## src/rtl/mult32x32_pkg.sv

```systemverilog
`default_nettype none
// ============================================================================
//  Module      : mult32x32_pkg
//  Description : Shared definitions for the fast 32x32 multiplier control
//                path: step-state encoding, sizing constants and the
//                partial-product shift helper.
//  Revision    : 1.0 - initial release
// ============================================================================
package mult32x32_pkg;

    // Largest number of accumulate steps any operation can take.
    localparam int STEPS_MAX  = 8;
    // Bit distance between adjacent bytes of operand a.
    localparam int BYTE_SHIFT = 8;
    // Width of a counter that can hold 0..STEPS_MAX.
    localparam int CNT_W      = $clog2(STEPS_MAX + 1);

    // Encoding: bit3 = step state (busy), bit2 = b word, bits1:0 = a byte.
    // This lets the Moore outputs come straight off the state register.
    typedef enum logic [3:0] {
        IDLE = 4'b0000,
        A0B0 = 4'b1000,
        A1B0 = 4'b1001,
        A2B0 = 4'b1010,
        A3B0 = 4'b1011,
        A0B1 = 4'b1100,
        A1B1 = 4'b1101,
        A2B1 = 4'b1110,
        A3B1 = 4'b1111
    } state_t;

    // Left shift of the partial product a_byte[i] * b_word[j]:
    // 8 bits per a byte plus 16 bits per b word.
    function automatic logic [5:0] shift_amt(input logic [1:0] a_sel,
                                             input logic       b_sel);
        logic [5:0] sh;
        sh = 6'(a_sel) * 6'(BYTE_SHIFT);
        if (b_sel) begin
            sh = sh + 6'(2 * BYTE_SHIFT);
        end
        return sh;
    endfunction

endpackage : mult32x32_pkg
`default_nettype wire

```

## src/rtl/mult32x32_fast_fsm.sv

```systemverilog
`default_nettype none
// ============================================================================
//  Module      : mult32x32_fast_fsm
//  Description : Control FSM for a byte-by-halfword 32x32 multiplier. Each
//                step state selects one byte of a and one 16-bit word of b
//                and tells the datapath to accumulate the shifted partial
//                product. Optional early termination when the top byte of a
//                and/or the upper word of b are zero.
//  Revision    : 1.0 - initial release
//
//  Configuration macro:
//    MULT32X32_FAST_SKIP_EN  defined   : zero-operand skipping enabled
//                            undefined : flags ignored, always 8 steps
//
//  Ports:
//    clk         in   clock, rising edge
//    reset       in   asynchronous active-high reset
//    start       in   begin a multiplication (sampled in IDLE only)
//    a_msb_is_0  in   a[31:24] == 0
//    b_msw_is_0  in   b[31:16] == 0
//    a_sel       out  [1:0] byte of a for this step
//    b_sel       out  word of b for this step
//    shift_sel   out  [5:0] partial-product left shift
//    upd_prod    out  product accumulate enable
//    clr_prod    out  product clear (start accepted in IDLE)
//    busy        out  high in every step state
//    done        out  one-cycle pulse, product valid
//    step_count  out  [3:0] steps used by the last completed operation
// ============================================================================
module mult32x32_fast_fsm
    import mult32x32_pkg::*;
(
    input  logic       clk,
    input  logic       reset,
    input  logic       start,
    input  logic       a_msb_is_0,
    input  logic       b_msw_is_0,
    output logic [1:0] a_sel,
    output logic       b_sel,
    output logic [5:0] shift_sel,
    output logic       upd_prod,
    output logic       clr_prod,
    output logic       busy,
    output logic       done,
    output logic [3:0] step_count
);

    state_t             state_q;
    state_t             state_d;
    logic               done_q;
    logic [CNT_W-1:0]   step_count_q;
    logic [CNT_W-1:0]   run_cnt_q;

    logic               w_busy;
    logic [1:0]         w_a_sel;
    logic               w_b_sel;

    // ------------------------------------------------------------------
    // Next-state logic
    // ------------------------------------------------------------------
    always_comb begin
        state_d = state_q;
        case (state_q)
            IDLE: if (start) state_d = A0B0;
            A0B0: state_d = A1B0;
            A1B0: state_d = A2B0;
`ifdef MULT32X32_FAST_SKIP_EN
            // b upper word zero: the B1 half contributes nothing, finish.
            // Otherwise a zero top byte lets us skip the A3 step.
            A2B0: begin
                if (b_msw_is_0)      state_d = IDLE;
                else if (a_msb_is_0) state_d = A0B1;
                else                 state_d = A3B0;
            end
            A3B0: state_d = b_msw_is_0 ? IDLE : A0B1;
`else
            A2B0: state_d = A3B0;
            A3B0: state_d = A0B1;
`endif
            A0B1: state_d = A1B1;
            A1B1: state_d = A2B1;
`ifdef MULT32X32_FAST_SKIP_EN
            A2B1: state_d = a_msb_is_0 ? IDLE : A3B1;
`else
            A2B1: state_d = A3B1;
`endif
            A3B1: state_d = IDLE;
            default: state_d = IDLE;
        endcase
    end

`ifndef MULT32X32_FAST_SKIP_EN
    // Flags are intentionally ignored when skipping is compiled out.
    logic w_unused_flags;
    assign w_unused_flags = a_msb_is_0 ^ b_msw_is_0;
`endif

    // ------------------------------------------------------------------
    // State, done pulse and step accounting
    // ------------------------------------------------------------------
    always_ff @(posedge clk or posedge reset) begin
        if (reset) begin
            state_q      <= IDLE;
            done_q       <= 1'b0;
            step_count_q <= '0;
            run_cnt_q    <= '0;
        end else begin
            state_q <= state_d;
            // done lands in the first IDLE cycle after the last step.
            done_q  <= w_busy && (state_d == IDLE);
            if (w_busy) begin
                run_cnt_q <= run_cnt_q + CNT_W'(1);
                if (state_d == IDLE) begin
                    step_count_q <= run_cnt_q + CNT_W'(1);
                end
            end else begin
                run_cnt_q <= '0;
            end
        end
    end

    // ------------------------------------------------------------------
    // Moore outputs decoded from the state encoding; gating with busy
    // keeps any illegal encoding from producing stray selects.
    // ------------------------------------------------------------------
    assign w_busy  = state_q[3];
    assign w_a_sel = w_busy ? state_q[1:0] : 2'b00;
    assign w_b_sel = w_busy & state_q[2];

    assign a_sel      = w_a_sel;
    assign b_sel      = w_b_sel;
    assign shift_sel  = shift_amt(w_a_sel, w_b_sel);
    assign upd_prod   = w_busy;
    assign busy       = w_busy;
    // Mealy: clear only when a start is actually accepted.
    assign clr_prod   = start && (state_q == IDLE);
    assign done       = done_q;
    assign step_count = step_count_q;

endmodule : mult32x32_fast_fsm
`default_nettype wire

```

## config.mk

```make
export PLATFORM = ihp-sg13g2
export DESIGN_NAME = mult32x32_fast_fsm
export DESIGN_NICKNAME = d
export VERILOG_FILES = /design/src/rtl/mult32x32_pkg.sv /design/src/rtl/mult32x32_fast_fsm.sv
export SDC_FILE = /design/constraint.sdc
export NUM_CORES = 1
export LEC_CHECK = 0
export BUFFER_PORTS_ARGS = -buffer_cell sg13g2_buf_2
export CAP_MARGIN = 10
export CORE_UTILIZATION = 25
export CTS_CLUSTER_DIAMETER = 120
export CTS_CLUSTER_SIZE = 6
export DETAILED_ROUTE_END_ITERATION = 8
export PLACE_DENSITY = 0.47
export SETUP_SLACK_MARGIN = 0.1
export SKIP_CTS_REPAIR_TIMING = 1
export SYNTH_ARGS = -nofsm -noshare
export SYNTH_HDL_FRONTEND = slang
export SYNTH_SLANG_ARGS = --single-unit
```

## constraint.sdc

```tcl
create_clock -name clk -period 0.8 [get_ports clk]
set_input_delay 0.04 -clock clk [delete_from_list [all_inputs] [get_ports clk]]
set_output_delay 0.04 -clock clk [all_outputs]
set_load 0.02 [all_outputs]
```

==> metrics.md, run 1 <==
| Metric | Value |
|---|---|
| Outcome | `finished, final reports clean` |
| Number of antenna violations at the first check in global routing | `0` |
| Flip-flop and latch count after synthesis | `13` |
| Floorplan row count | `16` |
| Max-slew headroom | `93.5%` |
| Placed Cells incl. Taps | `75` |
| Final number of setup-violating endpoints | `0` |
| Total number of yosys warnings | `1` |
| Most common cell after layout, fill and taps aside | `buf_2` |
| Die width | `100 µm` |
| Worst setup EP type | `output port` |
| Clock tree from TritonCTS | `done` |
| Syn Inst Count | `58` |
| # clock sinks | `13` |
| Biggest cell delay along the critical path | `210 ps` |
| Final HPWL DP | `1.28 mm` |
| Detail-routed via count per cell | `4.86` |
| Part of the cycle the worst path needs | `99.4%` |
| Max-slew violations | `0` |
| I/O pins | `22` |
| P_leak | `164 nW` |
| Post-synthesis instance area | `1060 µm²` |
| Avg Synthesized Cell Area | `18.3 µm²` |
| Slack of the critical path | `4.75 ps` |
| Commonest cells after routing, fill and taps aside | `buf_2 (20), dfrbpq_1 (9), and2_1 (8), buf_1 (8), nand2_1 (6)` |
| Synthesis-to-finish area growth | `32.2%` |
| Aggregate global-route resource usage | `2.44%` |
| Worst endpoint data arrival time | `760 ps` |
| Type of origin of the critical path | `flop` |
| RSZ-0062 raised after global routing | `true` |
| Critical path fanouts, max | `5` |
| Total via count in the routed design | `423` |
| Critical path start-end classification | `flop to output port` |
| Maximum clock frequency | `1.26 GHz` |
| Share of cells above drive strength 1 | `36.8%` |
| Flop pwr share | `50.3%` |
| Final instance count without filler cells | `87` |
| P per Cell Area | `2020 nW/µm²` |
| Maximum number of buffers from clock root to sink | `2` |
| Combinational share of power | `42.5%` |
| Fill cell instance count of the final layout | `263` |
| Clock skew after layout | `5.89 ps` |
| Maximum number of pins on one net before global-route repair | `9` |
| Number of global-route vias before repair | `442` |
| Dominant cell type by area after synthesis | `dfrbpq_1` |
| Port-buffer cells | `16` |
| Diodes inserted | `0` |
| Starting density of the core | `27.0%` |
| Post-placement worst setup slack | `41.2 ps` |
| Type of the most critical hold path | `primary input to flop` |
| Net switching power | `0.000796 W` |
| Critical-path cell list | `buf_8 -> nor2_2 -> nand2_2 -> nor3_2 -> buf_2` |
| Global-route wire length before repair | `2.58 mm` |
| Data required, critical path | `760 ps` |
| Kind of cell adding the most delay to the critical path | `flip-flops` |
| Count of maximum capacitance violations | `0` |
| Design internal power | `0.00203 W` |
| Metal4 WL post-DR | `21 µm` |
| Worst vdd rail ir drop | `9830 µV` |
| Post-layout nets | `93` |
| Die outline height | `100 µm` |
| Share of the synthesized area in the top cell type | `60.1%` |
| Total Wirelength | `1.69 mm` |
| Cell at the slowest stage of the critical path | `dfrbpq_2` |
| Hold violation total from the final report | `0` |
| Reg clk slew, reported paths | `70 ps` |
| Proportion of synthesized chip area in sequential cells | `60.1%` |
| RD Place Congestion | `0.496` |
| Source-to-sink clock delay at the later pin of the worst-skew pair | `170 ps` |
| Cell types with the largest area share after synthesis | `dfrbpq_1 (60%), and2_1 (6.8%), xor2_1 (6.8%), nand2_1 (4.8%), buf_1 (4.1%)` |
| Relative contribution of the clock network to total power | `7.3%` |
| Drt wl/cell | `19.5 µm` |
| Die footprint | `10000 µm²` |
| DRC viols | `0` |
| Switching share of power | `28.2%` |
| Remaining number of nets flagged by the antenna check after routing | `0` |
| Crit path buffers/inverters | `2` |
| Metal2 Wirelength | `728 µm` |
| Setup tns final | `0 ps` |
| Well Taps | `0` |
| Shortest period the worst path allows | `795 ps` |
| Num CTS Buffers | `3` |
| Drt initial violations | `24` |
| Sequential cell area in the final layout | `644 µm²` |
| Metal3 WL post-DR | `945 µm` |
| Number of library cell types mapped by synthesis | `17` |
| H-tree depth reported by CTS | `1` |
| Clk Tree Root Cell | `buf_2` |
| Grt total ovfl | `0` |
| Placeable Area | `3920 µm²` |
| Number of optimization iterations in the first detailed-route pass | `4` |
| Area taken by multi-input logic gates | `361 µm²` |
| Slew of the pin with the lowest slew margin | `162 ps` |
| Power, Total | `0.00283 W` |
| Pins over their fanout limit | `0` |
==> synth_stat cells <==
| cell | instances |
|---|---|
| buf_4 | 1 |
| nand3_1 | 1 |
| and2_1 | 8 |
| nor2_1 | 1 |
| dfrbpq_1 | 13 |
| nand4_1 | 1 |
| xnor2_1 | 1 |
| buf_1 | 6 |
| inv_1 | 2 |
| nor3_1 | 1 |
| nand2_1 | 7 |
| mux2_1 | 1 |
| tielo | 1 |
| nor2b_1 | 4 |
| xor2_1 | 5 |
| o21ai_1 | 4 |
| a21oi_1 | 1 |
==> tightest hold or removal path, cell delays in order <==
cell and delay (ps):
buf_2 70, a21oi_1 70, o21ai_1 50
==> through the flow <==
stage          utilization [%]  hold WS, ps  cell area [µm²]
2_1_floorplan                -          168             1080
3_3_place_gp              30.9          262             1210
3_5_place_dp              30.9          262             1210
6_report                  35.7         82.3             1400
5_1_grt                   35.7         83.0             1400
4_1_cts                   31.7         70.9             1240
==> cell families after synthesis <==
group | synth area share (%)
buffers and inverters | 6.51
xor gates and xnor gates | 8.22
muxes | 1.71
AOI/OAI and AO/OA | 4.28
other | 0.685
and+or+nand+nor | 18.5
DFF | 60.1
==> path summary, 6_finish.rpt <==
check,start,to,slack [ps],depth (start not counted)
max reg2reg,state_q[2],step_count[1],30,4
max in group asynchronous,reset,step_count[3],400,3
min reg2reg,step_count[3],step_count[3],290,2
max,state_q[0],clr_prod,5,5
min in group asynchronous,reset,state_q[0],190,2
min,start,state_q[3],80,3
==> cell type report <==
| type | instances | share of cell area (%) |
|---|---|---|
| clock buffers | 3 | 1.94 |
| multi-input cells | 35 | 25.8 |
| inverters | 2 | 0.777 |
| flip-flops and latches | 13 | 46.0 |
| tie cells | 3 | 1.55 |
| repair buffers | 30 | 23.6 |
| clock inverters | 1 | 0.389 |
==> per-layer routing <==
metal | share of wire (%) | global-route usage [%]
Metal3 | 56 | 4.90
Metal4 | 1.2 | 0
Metal2 | 43 | 4.83
Metal5 | 0 | 0
==> power groups by stage <==
stage          combinational [W]  sequential, W  clock, W
4_1_cts                 0.000945        0.00141  0.000216
2_1_floorplan           0.000565        0.00149         0
5_1_grt                  0.00131        0.00144  0.000238
3_3_place_gp            0.000936        0.00142         0
3_5_place_dp            0.000940        0.00143         0
6_report                 0.00120        0.00142  0.000206
==> flip-flops by register name (all words and copies together), names as in the netlist <==
| signal | cells |
|---|---|
| run_cnt_q | 4 |
| state_q | 4 |
| done | 1 |
| step_count | 4 |
No activity file was read; power rests on OpenSTA's default activity.
==> inputs of run 2 (changes only) <==
--- a/config.mk
+++ b/config.mk
@@ -12,7 +12,7 @@
 export CTS_CLUSTER_SIZE = 6
 export DETAILED_ROUTE_END_ITERATION = 8
 export PLACE_DENSITY = 0.47
-export SETUP_SLACK_MARGIN = 0.1
+export SETUP_SLACK_MARGIN = 0.5
 export SKIP_CTS_REPAIR_TIMING = 1
 export SYNTH_ARGS = -nofsm -noshare
 export SYNTH_HDL_FRONTEND = slang
==> metrics.md, run 2 (same netlist as run 1, synthesis figures left out) <==
| Metric | Value |
|---|---|
| Die outline height | `100 µm (unchanged)` |
| Post-layout utilization of the core | `42.3% (was 35.7%)` |
| Maximum number of buffers from clock root to sink | `2 (unchanged)` |
| Die width | `100 µm (unchanged)` |
| Biggest cell delay along the critical path | `220 ps (was 210 ps)` |
| Data required, critical path | `760 ps (about the same)` |
| Placeable Area | `3920 µm² (unchanged)` |
| Global-route wire length before repair | `2.66 mm (was 2.58 mm)` |
| Crit path buffers/inverters | `3 (was 2)` |
| I/O pins | `22 (unchanged)` |
| Critical path fanouts, max | `4 (was 5)` |
| Clock skew after layout | `2.47 ps (was 5.89 ps)` |
| RD Place Congestion | `0.492 (was 0.496)` |
| Max-slew headroom | `96.1% (was 93.5%)` |
| Fill cell instance count of the final layout | `262 (was 263)` |
| Starting density of the core | `27.0% (unchanged)` |
| Max-slew violations | `0 (unchanged)` |
| Worst vdd rail ir drop | `8450 µV (was 9830 µV)` |
| Remaining number of nets flagged by the antenna check after routing | `0 (unchanged)` |
| Critical-path cell list | `buf_8 -> buf_1 -> nor3_2 -> buf_2 (was buf_8 -> nor2_2 -> nand2_2 -> nor3_2 -> buf_2)` |
| Maximum number of pins on one net before global-route repair | `9 (unchanged)` |
| Most common cell after layout, fill and taps aside | `buf_8 (was buf_2)` |
| Outcome | `finished, violations left (was finished, final reports clean)` |
| Slack of the critical path | `-15.0 ps (was 4.75 ps)` |
| Share of cells above drive strength 1 | `54.3% (was 36.8%)` |
| Violations in the final reports | `negative setup slack` |
| Part of the cycle the worst path needs | `102% (was 99.4%)` |
| Diodes inserted | `0 (unchanged)` |
| Hold violation total from the final report | `0 (unchanged)` |
| Slew of the pin with the lowest slew margin | `98.5 ps (was 162 ps)` |
| Shortest period the worst path allows | `815 ps (was 795 ps)` |
| End of the worst register-to-register path | `step_count[1] (unchanged)` |
| Worst endpoint data arrival time | `770 ps (was 760 ps)` |
| Area taken by multi-input logic gates | `377 µm² (was 361 µm²)` |
| Number of cell instances on the worst register-to-register path | `4 (unchanged)` |
| Clk Tree Root Cell | `buf_2 (unchanged)` |
| Count of maximum capacitance violations | `0 (unchanged)` |
| Sequential cell area in the final layout | `655 µm² (was 644 µm²)` |
| Port-buffer cells | `16 (unchanged)` |
| P_leak | `153 nW (was 164 nW)` |
| Critical path start-end classification | `flop to output port (unchanged)` |
| Reg clk slew, reported paths | `80 ps (was 70 ps)` |
| Total non-filler cell area in the finished layout | `1660 µm² (was 1400 µm²)` |
| Drt initial violations | `26 (was 24)` |
| Floorplan row count | `16 (unchanged)` |
| Commonest cells after routing, fill and taps aside | `buf_8 (16), buf_2 (13), dfrbpq_2 (10), buf_1 (10) (was buf_2 (20), dfrbpq_1 (9), and2_1 (8), buf_1 (8), nand2_1 (6))` |
| Maximum clock frequency | `1.23 GHz (was 1.26 GHz)` |
| Num CTS Buffers | `3 (unchanged)` |
| Well Taps | `0 (unchanged)` |
| Number of global-route vias before repair | `421 (was 442)` |
| Number of antenna violations at the first check in global routing | `0 (unchanged)` |
| Placed inst area | `1230 µm² (was 1210 µm²)` |
| Total Wirelength | `1.99 mm (was 1.69 mm)` |
| Kind of cell adding the most delay to the critical path | `buffers and inverters (was flip-flops)` |
| RSZ-0062 raised after global routing | `true (unchanged)` |
| Worst setup EP type | `output port (unchanged)` |
| H-tree depth reported by CTS | `1 (unchanged)` |
| Register-to-Register Setup Slack | `10 ps (was 30 ps)` |
| Drt wl/cell | `21.2 µm (was 19.5 µm)` |
| Type of origin of the critical path | `flop (unchanged)` |
| Post-layout nets | `100 (was 93)` |
| Detail-routed via count per cell | `4.63 (was 4.86)` |
| Worst reg2reg startpoint | `state_q[3] (was state_q[2])` |
| Grt total ovfl | `0 (unchanged)` |
| Total via count in the routed design | `435 (was 423)` |
| DRC viols | `0 (unchanged)` |
| Synthesis-to-finish area growth | `56.5% (was 32.2%)` |
| P per Cell Area | `2020 nW/µm² (about the same)` |
| Die footprint | `10000 µm² (unchanged)` |
| Clock tree from TritonCTS | `done (unchanged)` |
| # clock sinks | `13 (unchanged)` |
| Aggregate global-route resource usage | `2.53% (was 2.44%)` |
| Power, Total | `0.00335 W (was 0.00283 W)` |
| Pins over their fanout limit | `0 (unchanged)` |
| Stages on worst setup path | `4 (was 5)` |
| Type of the most critical hold path | `primary input to async pin (was primary input to flop)` |
| Source-to-sink clock delay at the later pin of the worst-skew pair | `170 ps (about the same)` |
| Number of optimization iterations in the first detailed-route pass | `2 (was 4)` |
| Final number of setup-violating endpoints | `2 (was 0)` |
| Cell at the slowest stage of the critical path | `dfrbpq_2 (unchanged)` |
run 2: worst max path at each step:
stage / from / to / slack [ps]
after global placement: state_q[1] / step_count[1] / 20
final: state_q[2] / clr_prod / -10
after CTS: state_q[3] / shift_sel[5] / -90
after floorplan: state_q[3] / step_count[1] / 120
after detailed placement: state_q[1] / step_count[1] / 30
after global routing: state_q[2] / clr_prod / -70
run 2: power by group:
part | switching (W) | internal, W
logic | 0.000612 | 0.00105
clock network | 0.000136 | 0.0000794
registers | 0.000165 | 0.00131
total | 0.000913 | 0.00244
run 2: cell type report:
cell class	count	area share [%]
clock inverters	1	0.328
repair buffers	37	33.5
flip-flops and latches	13	39.5
multi-input cells	35	22.8
tie cells	3	1.31
clock buffers	3	1.64
inverters	2	0.985
run 2: per-stage QoR:
step,TNS [ps],cells,setup WS (ps),hold WS [ps]
3_3_place_gp,0,74,20.8,262
3_5_place_dp,0,74,33.2,263
5_1_grt,-217,94,-68.4,80.7
6_report,-15.9,94,-15.0,95.8
2_1_floorplan,0,60,125,159
4_1_cts,-202,78,-85.9,73.6
run 2: per-layer routing:
metal / track usage [%] / wire length, µm
Metal2: 6.02 / 1120
Metal3: 4.30 / 870
Metal4: 0 / 0
Metal5: 0 / 0
==> inputs of run 3 (changes only) <==
--- a/config.mk
+++ b/config.mk
@@ -7,11 +7,13 @@
 export LEC_CHECK = 0
 export BUFFER_PORTS_ARGS = -buffer_cell sg13g2_buf_2
 export CAP_MARGIN = 10
+export CORE_MARGIN = 22
 export CORE_UTILIZATION = 25
 export CTS_CLUSTER_DIAMETER = 120
 export CTS_CLUSTER_SIZE = 6
 export DETAILED_ROUTE_END_ITERATION = 8
 export PLACE_DENSITY = 0.47
+export RECOVER_POWER = 100
 export SETUP_SLACK_MARGIN = 0.5
 export SKIP_CTS_REPAIR_TIMING = 1
 export SYNTH_ARGS = -nofsm -noshare
==> metrics.md, run 3 (same netlist as run 1, synthesis figures left out) <==
| Metric | Value |
|---|---|
| Die outline height | `109 µm (was 100 µm)` |
| Total via count in the routed design | `420 (was 435)` |
| Maximum number of pins on one net before global-route repair | `9 (unchanged)` |
| # clock sinks | `13 (unchanged)` |
| Drt initial violations | `16 (was 26)` |
| Placed inst area | `1230 µm² (about the same)` |
| Number of antenna violations at the first check in global routing | `0 (unchanged)` |
| Die width | `109 µm (was 100 µm)` |
| I/O pins | `22 (unchanged)` |
| Metal2 GRT Util | `4.90% (was 6.02%)` |
| Crit path buffers/inverters | `2 (was 3)` |
| Part of the cycle the worst path needs | `99.5% (was 102%)` |
| Critical-path cell list | `buf_8 -> and2_2 -> and2_2 -> buf_8 (was buf_8 -> buf_1 -> nor3_2 -> buf_2)` |
| H-tree depth reported by CTS | `1 (unchanged)` |
| Placed Cells incl. Taps | `74 (unchanged)` |
| Port-buffer cells | `16 (unchanged)` |
| Number of optimization iterations in the first detailed-route pass | `4 (was 2)` |
| Clk Tree Root Cell | `buf_2 (unchanged)` |
| Total Wirelength | `1.89 mm (was 1.99 mm)` |
| Detail-routed via count per cell | `4.72 (was 4.63)` |
| Remaining number of nets flagged by the antenna check after routing | `0 (unchanged)` |
| Type of the most critical hold path | `primary input to flop (was primary input to async pin)` |
| Critical path start-end classification | `flop to output port (unchanged)` |
| GR Metal4 Demand/Resource | `0% (unchanged)` |
| Type of origin of the critical path | `flop (unchanged)` |
| Shortest period the worst path allows | `796 ps (was 815 ps)` |
| Grt total ovfl | `0 (unchanged)` |
| Clock tree from TritonCTS | `done (unchanged)` |
| Num CTS Buffers | `3 (unchanged)` |
| DRC viols | `0 (unchanged)` |
| Max-slew headroom | `91.3% (was 96.1%)` |
| Die footprint | `11900 µm² (was 10000 µm²)` |
| Share of cells above drive strength 1 | `41.6% (was 54.3%)` |
| Floorplan row count | `17 (was 16)` |
| Hold violation total from the final report | `0 (unchanged)` |
| Clock skew after layout | `0.579 ps (was 2.47 ps)` |
| Starting density of the core | `25.4% (was 27.0%)` |
| P per Cell Area | `2040 nW/µm² (was 2020 nW/µm²)` |
| Critical path fanouts, max | `4 (unchanged)` |
| Global-route wire length before repair | `2.64 mm (was 2.66 mm)` |
| Global Route Metal3 Usage | `3.63% (was 4.30%)` |
| Maximum number of buffers from clock root to sink | `2 (unchanged)` |
| Commonest cells after routing, fill and taps aside | `buf_1 (12), buf_8 (12), buf_2 (10) (was buf_8 (16), buf_2 (13), dfrbpq_2 (10), buf_1 (10))` |
| Setup tns final | `0 ps (was -15.9 ps)` |
| RSZ-0062 raised after global routing | `true (unchanged)` |
| Cell at the slowest stage of the critical path | `dfrbpq_2 (unchanged)` |
| Diodes inserted | `0 (unchanged)` |
| Worst vdd rail ir drop | `6430 µV (was 8450 µV)` |
| Drt wl/cell | `21.3 µm (was 21.2 µm)` |
| Maximum clock frequency | `1.26 GHz (was 1.23 GHz)` |
| Worst setup EP type | `output port (unchanged)` |
| Data required, critical path | `760 ps (about the same)` |
| Reg clk slew, reported paths | `70 ps (was 80 ps)` |
| Synthesis-to-finish area growth | `44.5% (was 56.5%)` |
| Slew of the pin with the lowest slew margin | `218 ps (was 98.5 ps)` |
| Worst endpoint data arrival time | `760 ps (was 770 ps)` |
| Pins over their fanout limit | `0 (unchanged)` |
| Total non-filler cell area in the finished layout | `1530 µm² (was 1660 µm²)` |
| Biggest cell delay along the critical path | `220 ps (about the same)` |
| RD Place Congestion | `0.494 (was 0.492)` |
| Kind of cell adding the most delay to the critical path | `flip-flops (was buffers and inverters)` |
| P_leak | `176 nW (was 153 nW)` |
| Final number of setup-violating endpoints | `0 (was 2)` |
| Final instance count without filler cells | `89 (was 94)` |
| Post-layout nets | `95 (was 100)` |
| Count of maximum capacitance violations | `0 (unchanged)` |
| Power, Total | `0.00312 W (was 0.00335 W)` |
| Post-layout utilization of the core | `36.8% (was 42.3%)` |
| Number of global-route vias before repair | `430 (was 421)` |
| Final HPWL DP | `1.40 mm` |
| Outcome | `finished, final reports clean (was finished, violations left)` |
| Well Taps | `0 (unchanged)` |
| Busiest layer in global routing | `Metal2 (unchanged)` |
| Placeable Area | `4160 µm² (was 3920 µm²)` |
| Max-slew violations | `0 (unchanged)` |
| Aggregate global-route resource usage | `2.09% (was 2.53%)` |
| Source-to-sink clock delay at the later pin of the worst-skew pair | `160 ps (was 170 ps)` |
run 3: path summary, 6_finish.rpt:
check	to	start	slack (ps)	cells after the start
worst max-delay path	shift_sel[5]	state_q[2]	4	4
worst min-delay path	state_q[3]	start	90	3
worst max register to register	step_count[1]	state_q[1]	60	3
worst min register to register	run_cnt_q[0]	run_cnt_q[0]	290	1
max in group asynchronous	done	reset	330	3
min in group asynchronous	run_cnt_q[0]	reset	180	2
run 3: metrics by stage:
stage,setup WS [ps],hold slack [ps]
floorplan,125,159
global placement,30.9,265
detailed placement,35.9,259
CTS,-74.0,72.6
global route,-53.0,82.0
finish,4.12,91.9
run 3: power by group:
| group | switching (W) | internal, W |
|---|---|---|
| sequential | 0.000177 | 0.00129 |
| clock | 0.000120 | 0.0000789 |
| combinational | 0.000540 | 0.000911 |
run 3: final cells by class:
class | instances | area [µm²]
clock inverter | 1 | 5.44
fill | 268 | 2630
timing repair buffer | 32 | 448
multi-input combinational | 35 | 370
clock buffer | 3 | 27.2
inverter | 2 | 12.7
tie | 3 | 21.8
sequential | 13 | 646
run 3: worst min-delay path, stage by stage:
cell     delay (ps)
buf_2            60
a21oi_1          70
o21ai_1          60
run 3: per-layer routing:
metal,routed length [µm],part of all wire (%),vias up
Metal1,-,-,247
Metal2,1070,57,169
Metal4,31,1.6,0
Metal5,0,0,-
Metal3,791,42,4
